### src/rtl/i2s_master_rx_clken.sv
// I2S master receiver: generates BCLK/LRCLK, deserialises L/R samples and issues
// 48 kHz / 192 kHz clock-enable strobes locked to the same divider chain.
module i2s_master_rx_clken #(
    parameter int unsigned BCLK_HALF = 16,
    parameter int unsigned DATA_W    = 18
) (
    input  logic              clock,
    input  logic              reset,
    input  logic              enable,
    input  logic              i2s_sdin,
    output logic              i2s_bclk,
    output logic              i2s_lrclk,
    output logic [DATA_W-1:0] LEFTout,
    output logic [DATA_W-1:0] RIGHTout,
    output logic              clken48kHz,
    output logic              clken192kHz
);
    localparam int unsigned     DivW      = $clog2(BCLK_HALF);
    localparam logic [DivW-1:0] DivLast   = DivW'(BCLK_HALF - 1);
    localparam logic [5:0]      LeftLast  = 6'(DATA_W);
    localparam logic [5:0]      RightLast = 6'(32 + DATA_W);

    logic [DivW-1:0]   div_cnt_q, div_cnt_d;
    logic              bclk_q, bclk_d;
    logic              lrclk_q, lrclk_d;
    logic [5:0]        bit_cnt_q, bit_cnt_d;
    logic              first_frame_q, first_frame_d;
    logic [1:0]        sync_q, sync_d;
    logic [DATA_W-1:0] shift_q, shift_d;
    logic [DATA_W-1:0] left_sh_q, left_sh_d;
    logic [DATA_W-1:0] right_sh_q, right_sh_d;
    logic [DATA_W-1:0] left_q, left_d;
    logic [DATA_W-1:0] right_q, right_d;
    logic              ev48_q, ev48_d;
    logic              ev192_q, ev192_d;
    logic              c48_q, c48_d;
    logic              c192_q, c192_d;

    logic toggle, rise, fall, wrap, data_slot, sdin_s;

    assign sdin_s    = sync_q[1];
    assign toggle    = (div_cnt_q == DivLast);
    assign rise      = toggle & ~bclk_q;
    assign fall      = toggle & bclk_q;
    assign wrap      = fall & (bit_cnt_q == 6'd63);
    // Slots 0 and 32 carry the I2S one-bit delay; everything past DATA_W is pad.
    assign data_slot = ((bit_cnt_q >= 6'd1) && (bit_cnt_q <= LeftLast)) ||
                       ((bit_cnt_q >= 6'd33) && (bit_cnt_q <= RightLast));

    always_comb begin
        div_cnt_d     = div_cnt_q;
        bclk_d        = bclk_q;
        lrclk_d       = lrclk_q;
        bit_cnt_d     = bit_cnt_q;
        first_frame_d = first_frame_q;
        sync_d        = {sync_q[0], i2s_sdin};
        shift_d       = shift_q;
        left_sh_d     = left_sh_q;
        right_sh_d    = right_sh_q;
        left_d        = left_q;
        right_d       = right_q;
        ev48_d        = 1'b0;
        ev192_d       = 1'b0;
        c48_d         = ev48_q;
        c192_d        = ev192_q;

        if (!enable) begin
            div_cnt_d     = '0;
            bclk_d        = 1'b0;
            lrclk_d       = 1'b0;
            bit_cnt_d     = 6'd63;
            first_frame_d = 1'b1;
            c48_d         = 1'b0;
            c192_d        = 1'b0;
        end else begin
            div_cnt_d = toggle ? '0 : div_cnt_q + 1'b1;
            if (toggle) begin
                bclk_d = ~bclk_q;
            end
            if (fall) begin
                bit_cnt_d = bit_cnt_q + 6'd1;
                lrclk_d   = bit_cnt_d[5];
                ev192_d   = (bit_cnt_d[3:0] == 4'd0);
            end
            if (rise && data_slot) begin
                shift_d = (shift_q << 1) | DATA_W'(sdin_s);
            end
            if (rise && (bit_cnt_q == LeftLast)) begin
                left_sh_d = shift_d;
            end
            if (rise && (bit_cnt_q == RightLast)) begin
                right_sh_d = shift_d;
            end
            // The first wrap after reset/enable closes a frame that was never captured.
            if (wrap) begin
                if (first_frame_q) begin
                    first_frame_d = 1'b0;
                end else begin
                    left_d  = left_sh_q;
                    right_d = right_sh_q;
                    ev48_d  = 1'b1;
                end
            end
        end
    end

    always_ff @(posedge clock) begin
        if (reset) begin
            div_cnt_q     <= '0;
            bclk_q        <= 1'b0;
            lrclk_q       <= 1'b0;
            bit_cnt_q     <= 6'd63;
            first_frame_q <= 1'b1;
            sync_q        <= '0;
            shift_q       <= '0;
            left_sh_q     <= '0;
            right_sh_q    <= '0;
            left_q        <= '0;
            right_q       <= '0;
            ev48_q        <= 1'b0;
            ev192_q       <= 1'b0;
            c48_q         <= 1'b0;
            c192_q        <= 1'b0;
        end else begin
            div_cnt_q     <= div_cnt_d;
            bclk_q        <= bclk_d;
            lrclk_q       <= lrclk_d;
            bit_cnt_q     <= bit_cnt_d;
            first_frame_q <= first_frame_d;
            sync_q        <= sync_d;
            shift_q       <= shift_d;
            left_sh_q     <= left_sh_d;
            right_sh_q    <= right_sh_d;
            left_q        <= left_d;
            right_q       <= right_d;
            ev48_q        <= ev48_d;
            ev192_q       <= ev192_d;
            c48_q         <= c48_d;
            c192_q        <= c192_d;
        end
    end

    assign i2s_bclk    = bclk_q;
    assign i2s_lrclk   = lrclk_q;
    assign LEFTout     = left_q;
    assign RIGHTout    = right_q;
    assign clken48kHz  = c48_q;
    assign clken192kHz = c192_q;

endmodule
### config.mk
export PLATFORM = ihp-sg13g2
export DESIGN_NAME = i2s_master_rx_clken
export DESIGN_NICKNAME = d
export VERILOG_FILES = /design/src/rtl/i2s_master_rx_clken.sv
export SDC_FILE = /design/constraint.sdc
export NUM_CORES = 1
export LEC_CHECK = 0
export BUFFER_PORTS_ARGS = -buffer_cell sg13g2_buf_1
export CAP_MARGIN = 30
export CORE_MARGIN = 24
export CORE_UTILIZATION = 55
export DETAILED_ROUTE_END_ITERATION = 10
export GPL_ROUTABILITY_DRIVEN = 0
export MAX_ROUTING_LAYER = Metal4
export PLACE_DENSITY_LB_ADDON = 0.1
export REMOVE_ABC_BUFFERS = 1
export SLEW_MARGIN = 20
export SYNTH_ARGS = -nofsm -noshare
export SYNTH_HDL_FRONTEND = slang
export SYNTH_SLANG_ARGS = --single-unit
export TNS_END_PERCENT = 20
### constraint.sdc
create_clock -name clock -period 2.7 [get_ports clock]
set_input_delay 0.27 -clock clock [delete_from_list [all_inputs] [get_ports clock]]
set_output_delay 0.27 -clock clock [all_outputs]
set_load 0.02 [all_outputs]
* Yosys cells after proc, flatten, opt, wreduce, memory -nomap -nowiden
Index checks and enable logic that the tools add are counted.
Cells by class: equality and inequality tests 4, multipliers 0, $add $sub $neg 2, multiplexer cells 2, reductions and logical operators 14, shift-type cells 0, div/mod/pow operators 0, $lt $le $gt $ge 4, bitwise logic cells 9
Operators by type and width (count):
- $mux 18 | 1
- $or 18x1->18 | 1
- $eq 6x6->1 const B | 2
- $reduce_or 3->1 | 3
- $add 6x1->6 const B | 1
- $eq 6x5->1 const B | 1
- $ge 6x1->1 const B | 1
- $ge 6x6->1 const B | 1
- $le 6x5->1 const B | 1
- $le 6x6->1 const B | 1
- $logic_and 1x1->1 | 5
- $not 1->1 | 5
- $add 4x1->4 const B | 1
- $eq 4x4->1 const B | 1
- $logic_not 4->1 | 1
- $reduce_and 2->1 | 2
- $and 1x1->1 | 3
- $reduce_and 3->1 | 1
- $reduce_or 2->1 | 1
- $logic_or 1x1->1 | 1
- $mux 1 | 1
Word-level totals: word-level logic and storage cells 50, input port bits 4, flip-flop bits (word level) 109, memories kept 0, bits in read-only memories 0, RAM bits 0, output and inout bits 40, latch bits 0

* Logic depth before layout (Yosys ltp)
Gate-level depths: netlist of run 1.
depth in word-level cells 5, gate-level depth with buffers 7, gate-level depth less buffers 4

* Worst setup path before layout of run 1
OpenSTA, ideal clock, no wires.
path type register to register, from register div_cnt_q[1], to register left_sh_q[10], period minus slack after synthesis 1.204 ns, cell stages (with the launch flop) 8, buffers on the path 3, setup slack 1.496 ns, data arrival time 1.082 ns, cells stage by stage dfrbpq_1 and4_1 buf_4 nand4_1 nor3_1 buf_4 buf_8 mux2_1
On the way: cells in the longest elaborated chain, start to end 4
Ends and longest elaborated chain:
- from (decl) | RTL line 23 | logic [DivW-1:0] div_cnt_q, div_cnt_d;
- from (signal assigned) | RTL line 125 | div_cnt_q <= div_cnt_d;
- $eq 4x4->1 (*) | RTL line 42 | assign toggle = (div_cnt_q == DivLast);
- $and 1x1->1 (*) | RTL line 43 | assign rise = toggle & ~bclk_q;
- $logic_and 1x1->1, on equally long branches | RTL line 85, 88
- $mux 18 or $reduce_and 2->1 (tied branches)
- to (signal assigned) | RTL line 132 | left_sh_q <= left_sh_d;
- to (decl) | RTL line 30 | logic [DATA_W-1:0] left_sh_q, left_sh_d;
Every way passes the cells marked *; elsewhere a longest branch is shown, timed or not. A chain may end at the register's enable or synchronous reset.

* Worst setup path after layout of run 1
from register div_cnt_q[2], to register right_sh_q[13]
On the way: cells in the longest elaborated chain, start to end 4
Ends and longest elaborated chain:
- $eq 4x4->1 (*) | RTL line 42
- $and 1x1->1 (*) | RTL line 43
- $logic_and 1x1->1, on equally long branches | RTL line 85, 91
- $mux 18 or $reduce_and 2->1 (tied branches)
- to (signal assigned) | RTL line 133 | right_sh_q <= right_sh_d;
- to (decl) | RTL line 31 | logic [DATA_W-1:0] right_sh_q, right_sh_d;
Marks and branches as above.

==> tab_implementation.tex, run 1 <==
\begin{tabular}{lr}
\hline
Metric & Value \\
\hline
\multicolumn{2}{l}{\textbf{Status}} \\
\quad Run status & finished, violations left \\
\quad Violated checks & fanout limit \\
\multicolumn{2}{l}{\textbf{Floorplanning}} \\
\quad Die W & 173.0 um \\
\quad Tap cells & 0 \\
\quad Initial core utilization & 56.91\% \\
\quad Count of standard-cell rows & 32 \\
\quad Die Ht & 173.0 um \\
\quad Core box area & between 15,000 and 20,000 um2 \\
\quad I/O pins & 44 \\
\quad Die area & 29,920 um2 \\
\multicolumn{2}{l}{\textbf{Clocking}} \\
\quad Count of H-tree levels built during CTS & 4 \\
\quad Num CTS Buffers & 17 \\
\quad CTS resizes & 0 \\
\quad Clock Sink Count & between 100 and 150 \\
\quad Clock tree root buffer cell & sg13g2\_buf\_4 \\
\quad Clock transition at the registers of the reported paths & 0.04 ns \\
\quad Maximum clock path buffer count & 2 \\
\quad \# Post-CTS Setup Buffers & 0 \\
\quad CTS tree & built \\
\quad Clock latency on the worst-skew pair & 0.34 ns \\
\quad Post-CTS Hold Buffers & 0 \\
\multicolumn{2}{l}{\textbf{Timing}} \\
\quad Worst-case headroom to the max-slew limit & 78.13\% \\
\quad Pins over their fanout limit & 1 \\
\quad Setup repair after global routing missed its margin & no \\
\quad Final max-slew violation count & 0 \\
\quad Transition at the pin with the smallest max-transition slack & 0.5484 ns \\
\quad Final period util & $\sim$67\% \\
\quad Final number of setup-violating endpoints & 0 \\
\quad Setup skew after layout & about 0.0047 ns \\
\quad Fmax achieved & approximately 550 MHz \\
\quad Minimum clock period after layout & 1.805 ns \\
\quad Final-layout setup total negative slack & 0 ns \\
\quad Endpoints failing hold & 0 \\
\multicolumn{2}{l}{\textbf{Drt}} \\
\quad First-pass detailed-route iteration total & 4 \\
\quad Initial DRC count & 88 \\
\quad DR vias/cell & 5.050 \\
\quad Total routed wirelength & 12,340 um \\
\quad Total vias in the final route & 2,752 \\
\quad Remaining antenna violation count & 0 \\
\quad WL Metal3 & 5070 um \\
\quad Routed length on Metal4 & 79 um \\
\quad Post-detailed-route DRC marker count & 0 \\
\quad Routed length on Metal2 & 7184 um \\
\quad Wire length per cell & 22.63 um \\
\multicolumn{2}{l}{\textbf{Final layout}} \\
\quad Fraction of final layout cells sized beyond drive strength 1 & 3.303\% \\
\quad Net count, final & 547 \\
\quad Area occupied by multi-input gates & 3014 um2 \\
\quad Count of fill cells added during filler insertion & 720 \\
\quad Number of diodes added for antenna fixing & 0 \\
\quad Area growth, synth to finish & 16.64\% \\
\quad Share of the core filled with cells & 66.38\% \\
\quad Reg area & 5291 um2 \\
\multicolumn{2}{l}{\textbf{Power and ir drop}} \\
\quad Part of the power in the clock network & 27.2\% \\
\quad P\_sw & 403.2 uW \\
\quad Leak Pwr & approximately 360 nW \\
\quad Internal portion of total power & 2.607 mW \\
\quad Share of total power in sequential cells & 71.4\% \\
\quad Comb power frac & roughly 1.4\% \\
\quad Switching part of the total & a little over an eighth \\
\quad Cell area power density & 300.4 nW/um2 \\
\quad Worst-case vdd ir drop & 0.004836 V \\
\multicolumn{2}{l}{\textbf{Setup path}} \\
\quad Cells along the critical path & and4\_1 -> nand4\_1 -> nor2\_1 -> buf\_1 -> mux2\_1 \\
\quad Setup slack, reg-to-reg & 0.90 ns \\
\quad Crit-path slowest cell & sg13g2\_nor2\_1 \\
\quad Cell depth of the worst flop-to-flop path & 5 \\
\quad Critical Path Source Type & flop \\
\quad Source of the worst register-to-register timing path & div\_cnt\_q[2]\$\_SDFF\_PP0\_ \\
\quad Required time reported for the critical path endpoint & 2.92 ns \\
\quad Number of buffer and inverter stages on the critical path & 1 \\
\quad CP arrival & between 2 and 2.5 ns \\
\quad Path type of the worst setup path & flop to flop \\
\quad Delay of the slowest cell on the worst path & 0.42 ns \\
\quad Endpoint of the worst register-to-register path & right\_sh\_q[13]\$\_SDFFE\_PP0P\_ \\
\quad Critical path endpoint category & flop \\
\quad CP delay by family, top & simple AND/OR/NAND/NOR gates \\
\quad Maximum fanout along the worst path & 8 \\
\multicolumn{2}{l}{\textbf{Synth}} \\
\quad Unique masters post-synth & 26 \\
\quad Flops \& latches, synth & 108 \\
\quad Share of the synthesized area in compound gates (AO/OA/AOI/OAI) & 1.014\% \\
\quad Mean cell area of the mapped netlist & 23.28 um2 \\
\quad Mux share of post-synthesis cell area & 18.80\% \\
\quad Number of standard cells after synthesis & 369 \\
\quad Most used flip-flop cell after synthesis & sg13g2\_dfrbpq\_1 \\
\quad Sequential cell area fraction in the yosys report & 61.58\% \\
\quad Combinational family with the most area after synthesis & multiplexers \\
\quad Share of the synthesized netlist area taken by xor and xnor gates & 1.352\% \\
\quad Area of the mapped netlist & 8591 um2 \\
\quad Count of yosys warnings during synthesis & 1 \\
\quad Post-synthesis simple-gate area fraction & between 10\% and 20\% \\
\multicolumn{2}{l}{\textbf{Global route}} \\
\quad Global-route usage over all layers & 8.166\% \\
\quad First-pass GRT wire length & just over 20,000 um \\
\quad Grt total ovfl & 0 \\
\quad Maximum number of pins on one net before global-route repair & 17 \\
\quad Antenna violations before repair & 0 \\
\quad Vias in the first global route & between 3,000 and 4,000 \\
\multicolumn{2}{l}{\textbf{Worst hold path}} \\
\quad Hold\_sp & i2s\_sdin \\
\quad Worst hold endpoint & sync\_q[0]\$\_SDFF\_PP0\_ \\
\quad Type of the most critical hold path & primary input to flop \\
\quad Worst Hold Depth & 2 \\
\multicolumn{2}{l}{\textbf{Place}} \\
\quad Estimated wirelength of the detail-placed design & 9407 um \\
\quad Count of port buffers added during placement & 43 \\
\multicolumn{2}{l}{\textbf{Flow run}} \\
\quad Max-cap check violation count & 0 \\
\hline
\end{tabular}
cell type report:
class	count	area share, %
Timing Repair Buffer	70	5.070
Clock buffer	17	3.911
Sequential cell	108	52.80
Inverter	2	0.1086
Tie cell	108	7.822
Multi-Input combinational cell	236	30.07
Clock inverter	4	0.2173
cell usage in the layout, fill, tap and decap left out, types with 3 or more instances in the layout:
cell type | synthesis | routed
sg13g2_a21o_1 | 4 | 4
sg13g2_and2_1 | 5 | 5
sg13g2_and4_1 | 3 | 3
sg13g2_buf_1 | 11 | 70
sg13g2_buf_8 | 5 | 16
sg13g2_dfrbpq_1 | 108 | 108
sg13g2_inv_1 | 2 | 6
sg13g2_mux2_1 | 89 | 89
sg13g2_nand2_1 | 6 | 6
sg13g2_nand4_1 | 4 | 4
sg13g2_nor2_1 | 8 | 8
sg13g2_nor2b_1 | 94 | 94
sg13g2_o21ai_1 | 3 | 3
sg13g2_tiehi | 1 | 108
sg13g2_xnor2_1 | 3 | 3
sg13g2_xor2_1 | 5 | 5
power by group through the flow:
stage | Combinational, mW | Clock [mW] | Sequential [mW]
after floorplan | 0.0190 | 0 | 2.17
after global placement | 0.0378 | 0 | 2.17
after detailed placement | 0.0385 | 0 | 2.17
after CTS | 0.0387 | 0.838 | 2.15
after global routing | 0.0483 | 0.897 | 2.15
final | 0.0409 | 0.820 | 2.15
layer usage:
metal   track usage (%)  vias up  share of wire [%]
Metal3            8.651       21                 41
Metal4                0        0               0.64
Metal5                -        -                  0
Metal1                -     1567                  -
Metal2            15.71     1164                 58
worst max-delay path by stage:
stage,slack (ns),to,cells after the start,startpoint
after CTS,0.86,right_sh_q[13]$_SDFFE_PP0P_,5,div_cnt_q[2]$_SDFF_PP0_
after floorplan,0.10,LEFTout[0]$_SDFFE_PP0P_,4,div_cnt_q[1]$_SDFF_PP0_
after global placement,0.93,RIGHTout[17]$_SDFFE_PP0P_,5,div_cnt_q[0]$_SDFF_PP0_
final,0.90,right_sh_q[13]$_SDFFE_PP0P_,5,div_cnt_q[2]$_SDFF_PP0_
after detailed placement,0.89,LEFTout[12]$_SDFFE_PP0P_,5,div_cnt_q[2]$_SDFF_PP0_
after global routing,0.69,LEFTout[12]$_SDFFE_PP0P_,5,div_cnt_q[0]$_SDFF_PP0_
cells by family after synthesis:
group | Yosys count
xor+xnor | 8
buf+inv | 24
other cells | 1
mux | 89
simple gates | 131
flops | 108
compound gates | 8
Yosys cell counts, types with 2 or more instances:
library cell / count / area [um2]
sg13g2_buf_4: 3 / 43.55
sg13g2_and4_1: 3 / 43.55
sg13g2_o21ai_1: 3 / 27.22
sg13g2_nor2_1: 8 / 58.06
sg13g2_and2_1: 5 / 45.36
sg13g2_nand3_1: 2 / 18.14
sg13g2_buf_2: 3 / 27.22
sg13g2_nand2_1: 6 / 43.55
sg13g2_dfrbpq_1: 108 / 5291
sg13g2_or2_1: 2 / 18.14
sg13g2_nand2b_1: 2 / 18.14
sg13g2_nor2b_1: 94 / 852.8
sg13g2_nor3_1: 2 / 18.14
sg13g2_mux2_1: 89 / 1615
sg13g2_buf_8: 5 / 117.9
sg13g2_xnor2_1: 3 / 43.55
sg13g2_a21o_1: 4 / 50.80
sg13g2_buf_1: 11 / 79.83
sg13g2_xor2_1: 5 / 72.58
sg13g2_nand4_1: 4 / 43.55
sg13g2_inv_1: 2 / 10.89
flip-flops by register name (all words and copies together) (netlist names), 2 cells and up:
signal,flops
left_sh_q,18
shift_q,17
right_sh_q,18
RIGHTout,18
sync_q,2
bit_cnt_q,6
LEFTout,18
div_cnt_q,4
per-stage QoR:
| stage | instances | hold slack (ns) | total power, mW | worst slack [ns] | instance area, um2 |
|---|---|---|---|---|---|
| floorplan | 454 | 0.2432 | 2.193 | 0.1014 | 9099 |
| global placement | 524 | 0.2465 | 2.212 | 0.9266 | 9607 |
| detailed placement | 524 | 0.2525 | 2.212 | 0.8897 | 9607 |
| CTS | 545 | 0.06844 | 3.026 | 0.8589 | 10020 |
| global route | 545 | 0.04669 | 3.092 | 0.6905 | 10020 |
| finish | 545 | 0.08183 | 3.010 | 0.8953 | 10020 |
Power figures use the tool's default switching activity.
==> run 2: changes to the inputs <==
--- a/config.mk
+++ b/config.mk
@@ -5,10 +5,11 @@
 export SDC_FILE = /design/constraint.sdc
 export NUM_CORES = 1
 export LEC_CHECK = 0
+export ABC_AREA = 1
 export BUFFER_PORTS_ARGS = -buffer_cell sg13g2_buf_1
 export CAP_MARGIN = 30
 export CORE_MARGIN = 24
-export CORE_UTILIZATION = 55
+export CORE_UTILIZATION = 53
 export DETAILED_ROUTE_END_ITERATION = 10
 export GPL_ROUTABILITY_DRIVEN = 0
 export MAX_ROUTING_LAYER = Metal4
==> constraint.sdc (replaced) <==
create_clock -name clock -period 1.65 [get_ports clock]
set_input_delay 0.165 -clock clock [delete_from_list [all_inputs] [get_ports clock]]
set_output_delay 0.165 -clock clock [all_outputs]
set_load 0.02 [all_outputs]
==> tab_implementation.tex, run 2 <==
\begin{tabular}{lr}
\hline
Metric & Value \\
\hline
\multicolumn{2}{l}{\textbf{Status}} \\
\quad Run status & finished, violations left \\
\quad Violated checks & fanout limit \\
\multicolumn{2}{l}{\textbf{Synth}} \\
\quad Area of the mapped netlist & 9090 um2 \\
\quad Number of standard cells after synthesis & 528 \\
\quad Sequential cell area fraction in the yosys report & 58.74\% \\
\quad Top cells by count, synth & sg13g2\_dfrbpq\_1 (109), sg13g2\_a21oi\_1 (94), sg13g2\_o21ai\_1 (76) \\
\quad Synth area leader & sg13g2\_dfrbpq\_1 \\
\quad Biggest area contributors in the synthesized netlist & sg13g2\_dfrbpq\_1 (59\%), sg13g2\_a21oi\_1 (9.4\%), sg13g2\_o21ai\_1 (7.6\%) \\
\quad Most used flip-flop cell after synthesis & sg13g2\_dfrbpq\_1 \\
\quad Unique masters post-synth & 23 \\
\quad Mean cell area of the mapped netlist & 17.22 um2 \\
\quad Area share of the largest cell type after synthesis & 58.74\% \\
\quad Flops \& latches, synth & roughly 110 \\
\quad Library cell with the highest instance count after synthesis & sg13g2\_dfrbpq\_1 \\
\quad Count of yosys warnings during synthesis & 1 \\
\multicolumn{2}{l}{\textbf{Drt}} \\
\quad DR vias/cell & 5.258 \\
\quad Post-detailed-route DRC marker count & 0 \\
\quad Remaining antenna violation count & 0 \\
\quad First-pass detailed-route iteration total & 4 \\
\quad Total vias in the final route & 3,849 \\
\quad Total routed wirelength & 14,480 um \\
\quad Initial DRC count & 172 \\
\quad Wire length per cell & 19.78 um \\
\multicolumn{2}{l}{\textbf{Floorplanning}} \\
\quad Initial core utilization & 55.82\% \\
\quad Die Ht & 179.0 um \\
\quad Core box area & between 15,000 and 20,000 um2 \\
\quad Tap cells & 0 \\
\quad I/O pins & 44 \\
\quad Die area & 32,030 um2 \\
\quad Die W & 179.0 um \\
\quad Count of standard-cell rows & 33 \\
\multicolumn{2}{l}{\textbf{Final layout}} \\
\quad Top library cells by usage in the layout, fill and taps aside & sg13g2\_dfrbpq\_1 (109), sg13g2\_tiehi (109), sg13g2\_buf\_1 (99) \\
\quad Number of diodes added for antenna fixing & 0 \\
\quad Net count, final & between 700 and 800 \\
\quad Finished Layout Cells & $\sim$730 \\
\quad Fraction of final layout cells sized beyond drive strength 1 & 7.377\% \\
\quad Area growth, synth to finish & 16.69\% \\
\multicolumn{2}{l}{\textbf{Place}} \\
\quad Dpl cells & 709 \\
\quad Estimated wirelength of the detail-placed design & $\sim$11,000 um \\
\quad Count of port buffers added during placement & 43 \\
\multicolumn{2}{l}{\textbf{Timing}} \\
\quad Final period util & between 90 and 100\% \\
\quad Pins over their fanout limit & 1 \\
\quad Worst-case headroom to the max-slew limit & 91.00\% \\
\quad Fmax achieved & 672.6 MHz \\
\quad Endpoints failing hold & 0 \\
\quad Final number of setup-violating endpoints & 0 \\
\quad Final max-slew violation count & 0 \\
\quad Setup skew after layout & 0.009267 ns \\
\quad Setup repair after global routing missed its margin & no \\
\quad Hold slack final & 0.1946 ns \\
\quad Transition at the pin with the smallest max-transition slack & 0.2258 ns \\
\quad Minimum clock period after layout & 1.487 ns \\
\multicolumn{2}{l}{\textbf{Clocking}} \\
\quad Num CTS Buffers & 17 \\
\quad CTS tree & built \\
\quad Count of H-tree levels built during CTS & 4 \\
\quad Clock latency on the worst-skew pair & 0.34 ns \\
\quad Clock Sink Count & 109 \\
\quad Clock transition at the registers of the reported paths & around 0.040 ns \\
\quad Clock tree root buffer cell & sg13g2\_buf\_4 \\
\quad Maximum clock path buffer count & 2 \\
\multicolumn{2}{l}{\textbf{Global route}} \\
\quad Vias in the first global route & 4,040 \\
\quad Global-route usage over all layers & a little under 9\% \\
\quad First-pass GRT wire length & 23,950 um \\
\quad Grt total ovfl & 0 \\
\quad Maximum number of pins on one net before global-route repair & 17 \\
\quad Antenna violations before repair & 0 \\
\multicolumn{2}{l}{\textbf{Setup path}} \\
\quad Maximum fanout along the worst path & 8 \\
\quad Critical path endpoint category & flop \\
\quad Critical Path Source Type & flop \\
\quad Required time reported for the critical path endpoint & $\sim$1.9 ns \\
\quad CP arrival & 1.70 ns \\
\quad Path type of the worst setup path & flop to flop \\
\multicolumn{2}{l}{\textbf{Power and ir drop}} \\
\quad Leak Pwr & around 400 nW \\
\quad Worst-case vdd ir drop & 0.008114 V \\
\quad Cell area power density & 478.3 nW/um2 \\
\multicolumn{2}{l}{\textbf{Flow run}} \\
\quad Max-cap check violation count & 0 \\
\multicolumn{2}{l}{\textbf{Worst hold path}} \\
\quad Type of the most critical hold path & primary input to flop \\
\hline
\end{tabular}
run 2: cell types whose count changed in the layout (fill, tap and decap cells not counted), moves of 5 or more:
| cell | delta |
|---|---|
| sg13g2_a21oi_1 | +93 |
| sg13g2_mux2_1 | -89 |
| sg13g2_nor2b_1 | -89 |
| sg13g2_o21ai_1 | +73 |
| sg13g2_inv_1 | +62 |
| sg13g2_nand2_1 | +39 |
| sg13g2_buf_1 | +29 |
| sg13g2_nand2_2 | +25 |
| sg13g2_nand3_1 | +18 |
| sg13g2_nand2b_1 | +17 |
| sg13g2_nor2_1 | +7 |
| sg13g2_nor3_1 | +5 |
| sg13g2_xor2_1 | -5 |
run 2: kinds of logic (layout without fill, tap and decap cells):
logic type,Yosys count,count (layout),share of synthesized area [%]
flops,109,109,58.74
compound gates,172,172,17.25
xor+xnor,1,1,0.1597
other cells,1,109,0.07984
simple gates,145,145,13.95
buf+inv,100,196,9.820
run 2: layout make-up:
class	count	area, um2
Fill cell	841	5679
Multi-Input combinational cell	318	2850
Inverter	68	375.6
Tie cell	109	791.1
Clock buffer	17	391.9
Timing Repair Buffer	108	841.9
Clock inverter	3	16.33
Sequential cell	109	5340
run 2: metal layers:
metal | vias up | GRT usage (%) | wire [um]
Metal4 | 0 | 0.07113 | 295
Metal2 | 1670 | 16.35 | 8108
Metal3 | 59 | 10.06 | 6072
Metal1 | 2120 | - | -
Metal5 | - | - | 0
run 2: metrics by stage:
stage / TNS [ns] / util (%) / instance area (um2) / setup slack [ns] / power, mW
after detailed placement: 0 / 62.32 / 10150 / 0.1638 / 3.759
final: 0 / 65.13 / 10610 / 0.1633 / 5.074
after floorplan: -65.35 / - / 9357 / -1.588 / 3.714
after global routing: 0 / 65.13 / 10610 / 0.002429 / 5.232
after global placement: 0 / 62.32 / 10150 / 0.2511 / 3.754
after CTS: 0 / 65.13 / 10610 / 0.1473 / 5.114
run 2: path summary, 6_finish.rpt:
check | from | slack [ns] | end | cells past startpoint
hold / removal | enable | 0.19 | bit_cnt_q[4]$_SDFFE_PP1P_ | 4
setup / recovery | bit_cnt_q[3]$_SDFFE_PP1P_ | 0.16 | left_sh_q[15]$_SDFFE_PP0P_ | 7
hold reg to reg | ev192_q$_SDFF_PP0_ | 0.26 | clken192kHz$_SDFF_PP0_ | 1
setup reg to reg | bit_cnt_q[3]$_SDFFE_PP1P_ | 0.16 | left_sh_q[15]$_SDFFE_PP0P_ | 7
run 2: critical path, cell delays in order (launching register included):
cell and delay, ns:
sg13g2_dfrbpq_1 0.20, sg13g2_nor2_1 0.19, sg13g2_nand4_1 0.22, sg13g2_nor3_1 0.18, sg13g2_buf_1 0.19, sg13g2_buf_1 0.21
sg13g2_o21ai_1 0.09, sg13g2_a21oi_1 0.08
run 2: power breakdown:
group / internal, mW / switching, mW
combinational: 0.0356 / 0.104
sequential: 3.58 / 0.0103
clock: 0.738 / 0.607
total: 4.35 / 0.721
run 2: timing repair:
action                                 4_1_cts  5_1_grt
setup buffers                                0        0
hold buffers                                 3        0
gates resized for setup                      0        0
endpoints found under the hold margin        2        0
setup endpoints to repair                    0        0
==> run 3: changes to the inputs <==
--- a/config.mk
+++ b/config.mk
@@ -10,10 +10,11 @@
 export CAP_MARGIN = 30
 export CORE_MARGIN = 24
 export CORE_UTILIZATION = 53
+export CTS_CLUSTER_DIAMETER = 200
 export DETAILED_ROUTE_END_ITERATION = 10
 export GPL_ROUTABILITY_DRIVEN = 0
 export MAX_ROUTING_LAYER = Metal4
-export PLACE_DENSITY_LB_ADDON = 0.1
+export PLACE_DENSITY = 0.78
 export REMOVE_ABC_BUFFERS = 1
 export SLEW_MARGIN = 20
 export SYNTH_ARGS = -nofsm -noshare
==> tab_implementation.tex, run 3 (synthesis results as in run 2) <==
\begin{tabular}{lr}
\hline
Metric & Value \\
\hline
\multicolumn{2}{l}{\textbf{Final layout}} \\
\quad Finished Layout Cells & a little over 700 \\
\quad Fraction of final layout cells sized beyond drive strength 1 & 7.438\% \\
\quad Top library cells by usage in the layout, fill and taps aside & sg13g2\_dfrbpq\_1 (109), sg13g2\_tiehi (109), sg13g2\_a21oi\_1 (94) \\
\quad Count of fill cells added during filler insertion & 809 \\
\quad Net count, final & 729 \\
\quad Number of diodes added for antenna fixing & 0 \\
\quad Share of the core filled with cells & around 65\% \\
\quad Area growth, synth to finish & 16.33\% \\
\multicolumn{2}{l}{\textbf{Clocking}} \\
\quad Clock tree root buffer cell & sg13g2\_buf\_4 \\
\quad Maximum clock path buffer count & 2 \\
\quad Clock Sink Count & between 100 and 150 \\
\quad Clock latency on the worst-skew pair & 0.34 ns \\
\quad CTS tree & built \\
\quad CTS resizes & 0 \\
\quad Count of H-tree levels built during CTS & 4 \\
\quad Clock transition at the registers of the reported paths & $\sim$0.040 ns \\
\quad Num CTS Buffers & 17 \\
\multicolumn{2}{l}{\textbf{Global route}} \\
\quad Global-route usage over all layers & under 10\% \\
\quad Antenna violations before repair & 0 \\
\quad Grt total ovfl & 0 \\
\quad First-pass GRT wire length & 24,140 um \\
\quad Maximum number of pins on one net before global-route repair & 17 \\
\quad Vias in the first global route & around 4,000 \\
\multicolumn{2}{l}{\textbf{Timing}} \\
\quad Final max-slew violation count & 0 \\
\quad Pins over their fanout limit & 1 \\
\quad Setup repair after global routing missed its margin & yes \\
\quad Setup skew after layout & 0.007485 ns \\
\quad Endpoints failing hold & 0 \\
\quad Final number of setup-violating endpoints & 0 \\
\quad Worst-case headroom to the max-slew limit & about nine tenths \\
\quad Minimum clock period after layout & 1.532 ns \\
\quad Final period util & 92.84\% \\
\quad Transition at the pin with the smallest max-transition slack & 0.2228 ns \\
\quad Fmax achieved & 652.8 MHz \\
\multicolumn{2}{l}{\textbf{Floorplanning}} \\
\quad Core box area & 16,290 um2 \\
\quad Die area & 32,030 um2 \\
\quad Tap cells & 0 \\
\quad Die W & roughly 180 um \\
\quad Initial core utilization & approximately 56\% \\
\quad Die Ht & 179.0 um \\
\quad I/O pins & 44 \\
\quad Count of standard-cell rows & 33 \\
\multicolumn{2}{l}{\textbf{Setup path}} \\
\quad Critical path endpoint category & flop \\
\quad Required time reported for the critical path endpoint & around 1.9 ns \\
\quad Cell depth of the worst flop-to-flop path & 7 \\
\quad Critical Path Source Type & flop \\
\quad Path type of the worst setup path & flop to flop \\
\quad CP arrival & 1.75 ns \\
\quad Maximum fanout along the worst path & 8 \\
\multicolumn{2}{l}{\textbf{Flow run}} \\
\quad Max-cap check violation count & 0 \\
\multicolumn{2}{l}{\textbf{Place}} \\
\quad Count of port buffers added during placement & 43 \\
\quad Dpl cells & 703 \\
\quad Estimated wirelength of the detail-placed design & 11,610 um \\
\multicolumn{2}{l}{\textbf{Drt}} \\
\quad Post-detailed-route DRC marker count & 0 \\
\quad DR vias/cell & 5.332 \\
\quad Total routed wirelength & 14,660 um \\
\quad Total vias in the final route & 3,871 \\
\quad Remaining antenna violation count & 0 \\
\quad Initial DRC count & 210 \\
\quad Wire length per cell & 20.19 um \\
\quad First-pass detailed-route iteration total & 4 \\
\multicolumn{2}{l}{\textbf{Power and ir drop}} \\
\quad Worst-case vdd ir drop & 0.004846 V \\
\quad Leak Pwr & 409.2 nW \\
\quad Cell area power density & 478.4 nW/um2 \\
\multicolumn{2}{l}{\textbf{Worst hold path}} \\
\quad Type of the most critical hold path & primary input to flop \\
\quad Worst Hold Depth & 4 \\
\multicolumn{2}{l}{\textbf{Status}} \\
\quad Run status & finished, violations left \\
\quad Violated checks & fanout limit \\
\hline
\end{tabular}
-- run 3: changes by cell type in the layout (fill, tap and decap cells not counted), sizes merged --
cell / previous run / this run
buf: 122 / 116
-- run 3: through the flow --
| step | setup WS [ns] | setup TNS (ns) | area, um2 | total power, mW | hold slack, ns |
|---|---|---|---|---|---|
| after detailed placement | 0.1400 | 0 | 10120 | 3.757 | 0.2499 |
| after global placement | 0.2356 | 0 | 10120 | 3.751 | 0.2479 |
| after CTS | 0.1304 | 0 | 10570 | 5.094 | 0.1739 |
| final | 0.1182 | 0 | 10570 | 5.058 | 0.1908 |
| after global routing | -0.01781 | -0.06884 | 10570 | 5.206 | 0.1915 |
| after floorplan | -1.588 | -65.35 | 9357 | 3.714 | 0.2178 |
-- run 3: worst max-delay path, stage by stage, from the launching register on --
cell and delay (ns):
sg13g2_dfrbpq_1 0.20, sg13g2_nor2_1 0.19, sg13g2_nand4_1 0.22, sg13g2_nor3_1 0.20
sg13g2_buf_1 0.22, sg13g2_buf_1 0.22, sg13g2_o21ai_1 0.10, sg13g2_a21oi_1 0.07
-- run 3: where the power goes --
group,switching (mW),total [mW],internal [mW]
Combinational,0.104,0.139,0.0348
Sequential,0.0101,3.59,3.58
Clock,0.592,1.33,0.737
-- run 3: timing repair --
item,4_1_cts,5_1_grt
setup buffers,0,0
endpoints found under the hold margin,2,0
endpoints found under the setup margin,0,7
hold buffers,3,0
-- run 3: area by class of cell --
cell class                 count  area [um2]  share of cell area (%)
multi-input combinational    318        2850                   26.96
timing repair buffer         102       809.2                   7.653
clock inverter                 3       16.33                  0.1544
inverter                      68       375.6                   3.552
tie                          109       791.1                   7.481
clock buffer                  17       391.9                   3.706
sequential                   109        5340                   50.50
-- run 3: per-layer routing --
| metal | up-vias | GRT usage, % | wire, um |
|---|---|---|---|
| Metal4 | 0 | 0.2845 | 524 |
| Metal5 | - | - | 0 |
| Metal1 | 2099 | - | - |
| Metal3 | 95 | 9.606 | 5870 |
| Metal2 | 1677 | 17.11 | 8265 |
-- run 3: path summary, 6_finish.rpt --
kind,startpoint,end,slack (ns)
min reg2reg,ev48_q$_SDFF_PP0_,clken48kHz$_SDFF_PP0_,0.26
max,bit_cnt_q[2]$_SDFFE_PP1P_,left_sh_q[13]$_SDFFE_PP0P_,0.12
max reg2reg,bit_cnt_q[2]$_SDFFE_PP1P_,left_sh_q[13]$_SDFFE_PP0P_,0.12
min,enable,bit_cnt_q[4]$_SDFFE_PP1P_,0.19
